### src/rtl/exception_seq.sv
// Multicycle exception sequencer: writes EPC, fetches the handler vector byte
// from address 253/254/255 and loads it into PC, stalling main control meanwhile.
module exception_seq #(
  parameter int          MEM_LAT    = 1,
  parameter logic [31:0] EPC_OFFSET = 32'd4
) (
  input  logic        clk,
  input  logic        reset,
  input  logic        exc_opcode,
  input  logic        exc_ovf,
  input  logic        exc_div0,
  input  logic [2:0]  ctl_sel,
  input  logic [31:0] pc_in,
  input  logic [31:0] mem_rdata,
  output logic [2:0]  srcaddr_sel,
  output logic        epc_wr,
  output logic [31:0] epc_data,
  output logic        pc_wr,
  output logic [31:0] pc_data,
  output logic [1:0]  cause,
  output logic        busy,
  output logic        done
);

  localparam int CW = (MEM_LAT > 1) ? $clog2(MEM_LAT) : 1;

  typedef enum logic [2:0] {
    st_idle = 3'd0,
    st_addr = 3'd1,
    st_wait = 3'd2,
    st_load = 3'd3,
    st_done = 3'd4
  } state_t;

  state_t          state_r, state_s;
  logic [CW-1:0]   cnt_r, cnt_s;
  logic [7:0]      vec_r, vec_s;
  logic [1:0]      cause_r, cause_s;
  logic            mem_unused_s;

  // Opcode beats overflow beats divide-by-zero; the cause code doubles as the
  // low bits of the vector mux select.
  function automatic logic [1:0] prio_cause(input logic op, input logic ov, input logic dz);
    logic [1:0] c;
    if (op) begin
      c = 2'b01;
    end else if (ov) begin
      c = 2'b10;
    end else if (dz) begin
      c = 2'b11;
    end else begin
      c = 2'b00;
    end
    return c;
  endfunction

  assign mem_unused_s = ^mem_rdata[31:8];

  // Next-state, counter, vector/cause capture and output decode.
  always_comb begin
    state_s     = state_r;
    cnt_s       = cnt_r;
    vec_s       = vec_r;
    cause_s     = cause_r;
    srcaddr_sel = ctl_sel;
    epc_wr      = 1'b0;
    pc_wr       = 1'b0;
    done        = 1'b0;
    busy        = 1'b1;
    case (state_r)
      st_idle: begin
        busy = 1'b0;
        if (exc_opcode || exc_ovf || exc_div0) begin
          cause_s = prio_cause(exc_opcode, exc_ovf, exc_div0);
          state_s = st_addr;
        end else begin
          state_s = st_idle;
        end
      end
      st_addr: begin
        srcaddr_sel = {1'b0, cause_r};
        epc_wr      = 1'b1;
        cnt_s       = CW'(MEM_LAT - 1);
        state_s     = st_wait;
      end
      st_wait: begin
        srcaddr_sel = {1'b0, cause_r};
        if (cnt_r == '0) begin
          vec_s   = mem_rdata[7:0];
          state_s = st_load;
        end else begin
          cnt_s   = cnt_r - CW'(1);
          state_s = st_wait;
        end
      end
      st_load: begin
        srcaddr_sel = {1'b0, cause_r};
        pc_wr       = 1'b1;
        state_s     = st_done;
      end
      st_done: begin
        srcaddr_sel = 3'b000;
        done        = 1'b1;
        state_s     = st_idle;
      end
      default: begin
        srcaddr_sel = 3'b000;
        state_s     = st_idle;
      end
    endcase
  end

  assign epc_data = pc_in - EPC_OFFSET;
  assign pc_data  = {24'd0, vec_r};
  assign cause    = cause_r;

  // State and datapath registers with synchronous reset.
  always_ff @(posedge clk) begin
    if (reset) begin
      state_r <= st_idle;
      cnt_r   <= '0;
      vec_r   <= 8'd0;
      cause_r <= 2'b00;
    end else begin
      state_r <= state_s;
      cnt_r   <= cnt_s;
      vec_r   <= vec_s;
      cause_r <= cause_s;
    end
  end

endmodule

### config.mk
export PLATFORM = ihp-sg13g2
export DESIGN_NAME = exception_seq
export DESIGN_NICKNAME = d
export VERILOG_FILES = /design/src/rtl/exception_seq.sv
export SDC_FILE = /design/constraint.sdc
export NUM_CORES = 1
export LEC_CHECK = 0
export ABC_CLOCK_PERIOD_IN_PS = 1400
export BUFFER_PORTS_ARGS = -buffer_cell sg13g2_buf_2
export CAP_MARGIN = 20
export CELL_PAD_IN_SITES_DETAIL_PLACEMENT = 0
export CELL_PAD_IN_SITES_GLOBAL_PLACEMENT = 1
export CORE_AREA = 35 35 158 112
export CTS_CLUSTER_SIZE = 4
export DETAILED_ROUTE_END_ITERATION = 10
export DIE_AREA = 0 0 193 147
export GPL_ROUTABILITY_DRIVEN = 0
export GPL_TIMING_DRIVEN = 0
export PLACE_DENSITY_LB_ADDON = 0.25
export SLEW_MARGIN = 30
export SYNTH_ARGS = -nofsm -noshare
export SYNTH_HDL_FRONTEND = slang
export SYNTH_SLANG_ARGS = --single-unit
### constraint.sdc
create_clock -name clk -period 1.4 [get_ports clk]
set_input_delay 0 -clock clk [delete_from_list [all_inputs] [get_ports clk]]
set_output_delay 0 -clock clk [all_outputs]
set_load 0.01 [all_outputs]
==> metrics.txt, run 1 <==
total power=around 1.0 mW; Tmin final=1.26 ns; Die Ht=147 microns; Final Slew Violations=0; Worst EP required=1.40 ns; antenna viol nets, final=0; Worst Hold Class=input pin to flop; Leakage=~350 nW; WL Metal3=4810 microns; Distinct cells, synth=23; Final Cycle Share=90.0%; largest fanout on the critical path=8; DRT iter0 DRCs=33; Setup crit end kind=output port; crit path kind=input pin to output port; max-fanout violation count=0; Internal=0.773 mW; Worst path max stage delay=0.28 ns; CTS buffer count=3; Simple-Gate Fraction of Synth Area=31.0%; fillers=around 600; DRC errors left=0; reg2reg setup slack=approximately 0.27 ns; Yosys top cell area share=between 20% and 30%; Clock power frac=about 15%; Worst-path clk slew=around 0.04 ns; commonest cells after routing, fill and taps aside=buf_2 (94), buf_1 (36), tielo (24); Slew headroom=~86%; part of the power in registers=53.3%; RSZ-0062 raised after global routing=false; Slowest cell on crit path=or4_1; fin nets=386; Die Wd=193 microns; post-synthesis xor/xnor area fraction=14.3%; hpwl dp=8030 microns; Setup TNS Final=0 ns; CTS tree=built; H-tree depth=1; Max VDD drop=between 4 and 5 mV; post-synth top area cell=dfrbpq_1; clock latency at the later pin of the worst-skew pair=0.17 ns; WL Metal2=between 3000 and 4000 microns; CP arrival=1.26 ns; sw frac=about a quarter; Syn. warnings=1; Hold Startpoint=mem_rdata[2]; fmax=794 MHz; number of detailed-route iterations in the first pass=4; post-synthesis compound-gate area fraction=between 10% and 20%; syn avg cell area=12.7 sq um; global route overflow=0; Worst Hold Path Cells=3; global-route wire length before repair=approximately 12000 microns; GRT Total Usage=3.90%; worst clock skew=roughly 0.00065 ns; drt via density=4.55; #FFs+latches synth=13; routed wl Metal4=17 microns; synth top area cells=dfrbpq_1 (30%), buf_1 (11%), xor2_1 (9.5%); initial core utilization=approximately 24%; DIE AREA=28400 sq um; PortBufs=between 90 and 100; ANT cells=0; CP startpoint kind=input pin; Core Rows=19; Max Used Layer=Metal4; Syn Std Cell Area=2130 sq um; largest family of logic cells by synthesized area=simple AND/OR/NAND/NOR gates; vias in the first global route=1536; reg2reg end=cause[1]$_SDFFE_PP0P_; post-synthesis mux area share=0%; sequential-to-total area share from yosys stat=29.9%; Final Hold Viols=0; drt total wl=8760 microns; largest net degree at the start of global routing=9; Slew @ Worst Pin=between 0.3 and 0.4 ns; Hold EP=vec_r[2]$_SDFFE_PP0P_; commonest non-fill, non-tap cell in the layout=buf_2; Core Util, Final=a little under 40%; FF-to-FF Start=state_r[2]$_SDFF_PP0_; Root Buffer=buf_4; detailed-route via count=1425; # Max-Cap Violations=0; crit-path cells=buf_2 -> or4_1 -> or4_1 -> or2_1 -> buf_1 -> nor4_1 -> xor2_1 -> buf_2; initial antenna violation count=0; Final setup viols=0; outcome=finished, final reports clean; WL/cell=~28 microns; layout overhead on the synthesized area=62.9%; Ports=145; Clock Sinks=13; CORE AREA=8830 sq um; Comb pwr share=between 30% and 40%; worst r2r path cells=5; Mapped Cells=around 170; clock buffer depth=2; share of layout cells above drive strength 1=around 33%; Switch Pwr=0.258 mW; Tapcells=0; power density cells=between 200 and 300 nW/um^2
power by group through the flow:
stage / Combinational (mW) / Sequential (mW) / Clock (mW)
final: 0.327 / 0.549 / 0.155
after CTS: 0.326 / 0.550 / 0.165
after floorplan: 0.138 / 0.559 / 0
after global routing: 0.363 / 0.551 / 0.177
after detailed placement: 0.309 / 0.557 / 0
after global placement: 0.308 / 0.556 / 0
how the worst max path moves through the flow:
stage / slack (ns) / endpoint / from / cells past startpoint
after detailed placement: 0.04 / epc_data[22] / pc_in[2] / 8
after global routing: 0.03 / epc_data[22] / pc_in[2] / 8
after floorplan: 0.30 / epc_data[31] / pc_in[2] / 6
after CTS: 0.03 / epc_data[22] / pc_in[2] / 8
after global placement: 0.04 / epc_data[31] / pc_in[2] / 8
final: 0.14 / epc_data[22] / pc_in[2] / 8
critical path: cells and delay by family:
| kind | cells | cell delay (ns) |
|---|---|---|
| buffers and inverters | 3 | 0.35 |
| AND/OR/NAND/NOR | 4 | 0.77 |
| XOR/XNOR | 1 | 0.15 |
per-layer routing:
layer / GRT usage [%] / vias to the layer above
Metal1: - / 798
Metal2: 7.59 / 619
Metal3: 7.92 / 8
Metal4: 0 / 0
Metal5: 0 / -
final cells by class:
cell class	count	area (sq um)	share of cell area (%)
Clock buffer	3	43.5	1.26
Inverter	5	27.2	0.785
Timing Repair Buffer	107	1030	29.7
Buffer	33	247	7.12
Sequential cell	13	637	18.4
Tie cell	37	269	7.74
Multi-Input combinational cell	114	1210	34.9
Clock inverter	1	5.44	0.157
per-stage QoR:
step | cells | hold WS [ns] | setup slack [ns] | cell area, sq um
after global routing | 313 | 0.0135 | 0.0306 | 3470
after CTS | 312 | 0.00580 | 0.0306 | 3450
after floorplan | 202 | 0.0337 | 0.298 | 2380
after global placement | 296 | 0.130 | 0.0413 | 3240
final | 313 | 0.0142 | 0.140 | 3470
after detailed placement | 299 | 0.130 | 0.0356 | 3260
registers in the layout, indices dropped and copies added (netlist names):
signal   count
vec_r        8
state_r      3
cause        2
Yosys cell counts (all sizes together):
| cell | number |
|---|---|
| or2 | 5 |
| a221oi | 2 |
| buf | 33 |
| a21oi | 10 |
| dfrbpq | 13 |
| and2 | 2 |
| nor3 | 12 |
| tiehi | 1 |
| inv | 5 |
| xor2 | 14 |
| or3 | 1 |
| tielo | 1 |
| nand2b | 9 |
| nor2 | 4 |
| or4 | 7 |
| xnor2 | 7 |
| nor4 | 5 |
| o21ai | 13 |
| nor2b | 3 |
| nand2 | 20 |
logic make-up (layout without fill, tap and decap cells):
group,Yosys count,after routing
and+or+nand+nor,68,68
buffers and inverters,38,149
AOI/OAI and AO/OA,25,25
xor gates and xnor gates,21,21
DFF,13,13
other,2,37
repair_timing:
action                                  4_1_cts  5_1_grt
setup buffers                                 0        1
hold buffers                                  9        0
resized for setup                             0        1
endpoints found under the setup margin        0       11
endpoints found under the hold margin        11        0
No activity file was read; power rests on OpenSTA's default activity.
==> inputs of run 2 (changes only) <==
Settings changed: HOLD_SLACK_MARGIN set to 0.03.
==> metrics.txt, run 2 (synthesis results as in run 1) <==
CTS buffer count=3; share of layout cells above drive strength 1=approximately a third; worst clock skew=0.000634 ns; PortBufs=94; Die Wd=around 190 microns; initial core utilization=24.1%; Worst EP required=1.40 ns; number of detailed-route iterations in the first pass=4; Max VDD drop=~4.2 mV; largest net degree at the start of global routing=9; GRT Total Usage=3.90%; outcome=finished, final reports clean; max reg flops=8; CP startpoint kind=input pin; crit path kind=input pin to output port; CP arrival=approximately 1.3 ns; clock buffer depth=2; FF-to-FF Start=state_r[2]$_SDFF_PP0_; Hold Startpoint=exc_div0; hpwl dp=around 8000 microns; initial antenna violation count=0; DIE AREA=28400 sq um; WL/cell=28.0 microns; fmax=794 MHz; Final Cycle Share=between 80% and 90%; Slew @ Worst Pin=0.357 ns; CTS tree=built; Leakage=348 nW; Worst-path clk slew=0.05 ns; Hold EP=cause[1]$_SDFFE_PP0P_; Switch Pwr=0.258 mW; H-tree depth=1; Clock Sinks=13; CORE AREA=8830 sq um; Core Rows=19; power density cells=296 nW/um^2; layout overhead on the synthesized area=63.7%; antenna viol nets, final=0; Internal=between 0.7 and 0.8 mW; RSZ-0062 raised after global routing=false; drt via density=4.54; ANT cells=0; Final Slew Violations=0; fillers=595; Slew headroom=85.7%; sw frac=24.9%; Die Ht=between 100 and 150 microns; Tmin final=1.26 ns; Worst Hold Path Cells=3; Setup TNS Final=0 ns; DRC errors left=0; global-route wire length before repair=11700 microns; DRT iter0 DRCs=31; Comb pwr share=31.9%; clock latency at the later pin of the worst-skew pair=~0.17 ns; vias in the first global route=approximately 1500; largest register by flop count=vec_r; commonest non-fill, non-tap cell in the layout=buf_2; reg2reg setup slack=0.26 ns; max-fanout violation count=0; reg2reg end=cause[1]$_SDFFE_PP0P_; Ports=145; Setup crit end kind=output port; post-route cell area=3480 sq um; Root Buffer=buf_4; part of the power in registers=a little over half; Tapcells=0; largest fanout on the critical path=8; detailed-route via count=1425; Worst Hold Class=input pin to flop; global route overflow=0; fin nets=387; drt total wl=8800 microns; commonest cells after routing, fill and taps aside=buf_2 (94), buf_1 (36), tielo (24); Clock power frac=15.0%; Placed Area=between 3000 and 4000 sq um; worst r2r path cells=5; # Max-Cap Violations=0; Final Hold Viols=0; Final setup viols=0
[run 2: final cells by class]
class                   count  area [sq um]  area share [%]
multi-input cells         114          1210            34.7
repair buffers            108          1050            30.0
flip-flops and latches     13           637            18.3
tie cells                  37           269            7.71
plain buffers              33           247            7.08
clock buffers               3          43.5            1.25
inverters                   5          27.2           0.781
clock inverters             1          5.44           0.156
[run 2: worst max path at each step]
stage	endpoint	slack, ns	startpoint	depth (start not counted)
after floorplan	epc_data[31]	0.30	pc_in[2]	6
after global placement	epc_data[31]	0.04	pc_in[2]	8
after detailed placement	epc_data[22]	0.04	pc_in[2]	8
after CTS	epc_data[22]	0.03	pc_in[2]	8
after global routing	epc_data[22]	0.03	pc_in[2]	8
final	epc_data[22]	0.14	pc_in[2]	8
[run 2: metrics by stage]
stage / setup WS, ns / power, mW / utilization, % / instances / hold slack (ns)
floorplan: 0.298 / 0.698 / - / 202 / 0.0337
global placement: 0.0413 / 0.863 / 36.7 / 296 / 0.130
detailed placement: 0.0356 / 0.866 / 36.9 / 299 / 0.130
CTS: 0.0306 / 1.04 / 39.3 / 313 / 0.0754
global route: 0.0306 / 1.09 / 39.5 / 314 / 0.0768
finish: 0.140 / 1.03 / 39.5 / 314 / 0.0889
[run 2: routing by layer]
metal   share of wire [%]  vias to the layer above  global-route usage (%)  wire length (microns)
Metal5                  0                        -                       0                      0
Metal4               0.17                        0                       0                     15
Metal3                 55                        8                    7.92                   4820
Metal2                 45                      617                    7.62                   3970
Metal1                  -                      800                       -                      -
[run 2: power groups by stage]
stage | Sequential [mW] | Combinational (mW) | Clock (mW)
after CTS | 0.550 | 0.327 | 0.165
after global placement | 0.556 | 0.308 | 0
after floorplan | 0.559 | 0.138 | 0
after detailed placement | 0.557 | 0.309 | 0
after global routing | 0.551 | 0.365 | 0.177
final | 0.549 | 0.329 | 0.155
[run 2: worst max-delay path: stages]
cell	delay, ns
buf_2	0.08
or4_1	0.28
or4_1	0.21
or2_1	0.12
buf_1	0.15
nor4_1	0.16
xor2_1	0.15
buf_2	0.12
[run 2: repair_timing]
item,4_1_cts,5_1_grt
hold endpoints to repair,12,0
resized for setup,0,1
hold buffers,10,0
setup endpoints to repair,0,11
setup buffers,0,1
==> inputs of run 3 (changes only) <==
Settings changed: HOLD_SLACK_MARGIN 0.03 to 0.1, SKIP_CTS_REPAIR_TIMING set to 1.
==> metrics.txt, run 3 (synthesis results as in run 1) <==
Slew @ Worst Pin=0.358 ns; vias in the first global route=1491; Setup TNS Final=0 ns; Leakage=348 nW; DRT iter0 DRCs=31; Root Buffer=buf_4; WL/cell=~28 microns; share of layout cells above drive strength 1=32.6%; initial core utilization=24.1%; drt via density=between 4 and 5; number of detailed-route iterations in the first pass=4; Max VDD drop=between 4 and 5 mV; Worst Hold Class=input pin to output port; CP startpoint kind=input pin; crit path kind=input pin to output port; Clock Sinks=13; Die Ht=147 microns; Final Hold Viols=0; CTS tree=built; worst clock skew=0.000685 ns; Final Cycle Share=around nine tenths; PortBufs=94; Ports=145; Slew headroom=roughly 86%; max reg flops=8; DIE AREA=28400 sq um; total power=between 1 and 1.5 mW; Final Slew Violations=0; fmax=794 MHz; clock latency at the later pin of the worst-skew pair=~0.17 ns; largest net degree at the start of global routing=9; hold_ws=0.126 ns; global-route wire length before repair=about 12000 microns; Die Wd=193 microns; layout overhead on the synthesized area=65.2%; antenna viol nets, final=0; drt total wl=8850 microns; Setup crit end kind=output port; clock buffer depth=2; power density cells=295 nW/um^2; max-fanout violation count=0; fillers=a little under 600; # Max-Cap Violations=0; outcome=finished, final reports clean; initial antenna violation count=0; Worst EP required=around 1.4 ns; CP arrival=between 1 and 1.5 ns; Final setup viols=0; global route overflow=0; RSZ-0062 raised after global routing=false; commonest cells after routing, fill and taps aside=buf_2 (94), buf_1 (36), tielo (24); largest register by flop count=vec_r; detailed-route via count=1430; CORE AREA=between 8000 and 9000 sq um; H-tree depth=1; ANT cells=0; Tapcells=0; hpwl dp=8030 microns; GRT Total Usage=3.86%; CTS buffer count=3; commonest non-fill, non-tap cell in the layout=buf_2; Core Rows=19; DRC errors left=0; Tmin final=1.26 ns; largest fanout on the critical path=8; fin nets=389
run 3: changes by cell type in the layout (fill, tap and decap cells not counted):
cell / previous run / this run
dlygate4sd3_1: 10 / 12
run 3: final timing paths:
check,startpoint,end,slack (ns),cells past startpoint
min,pc_in[1],epc_data[1],0.13,2
max reg2reg,state_r[2]$_SDFF_PP0_,cause[1]$_SDFFE_PP0P_,0.26,5
min reg2reg,vec_r[7]$_SDFFE_PP0P_,vec_r[7]$_SDFFE_PP0P_,0.30,2
max,pc_in[2],epc_data[22],0.14,8
run 3: per-layer routing:
layer / GRT usage [%] / routed length (microns) / vias to the layer above
Metal1: - / - / 804
Metal2: 7.41 / 4030 / 622
Metal3: 7.92 / 4810 / 4
Metal4: 0 / 4 / 0
Metal5: 0 / 0 / -
run 3: where the power goes:
part,internal [mW],total (mW),switching (mW)
registers,0.541,0.550,0.00896
clock network,0.0811,0.155,0.0735
logic,0.156,0.333,0.177
run 3: worst max-delay path, cell delays in order:
cell and delay, ns:
buf_2 0.08, or4_1 0.28, or4_1 0.21, or2_1 0.12
buf_1 0.15, nor4_1 0.16, xor2_1 0.15, buf_2 0.12
run 3: through the flow:
step / instances / util (%) / area [sq um] / setup WS, ns
floorplan: 202 / - / 2380 / 0.298
global placement: 296 / 36.7 / 3240 / 0.0413
detailed placement: 299 / 36.9 / 3260 / 0.0356
CTS: 303 / 37.5 / 3310 / 0.0306
global route: 316 / 39.8 / 3520 / 0.0306
finish: 316 / 39.8 / 3520 / 0.140
run 3: area by class of cell:
cell class / instances / area (sq um) / area share [%]
tie cells: 37 / 269 / 7.64
clock inverters: 1 / 5.44 / 0.155
multi-input cells: 114 / 1210 / 34.4
plain buffers: 33 / 247 / 7.02
inverters: 5 / 27.2 / 0.774
repair buffers: 110 / 1080 / 30.7
clock buffers: 3 / 43.5 / 1.24
flip-flops and latches: 13 / 637 / 18.1
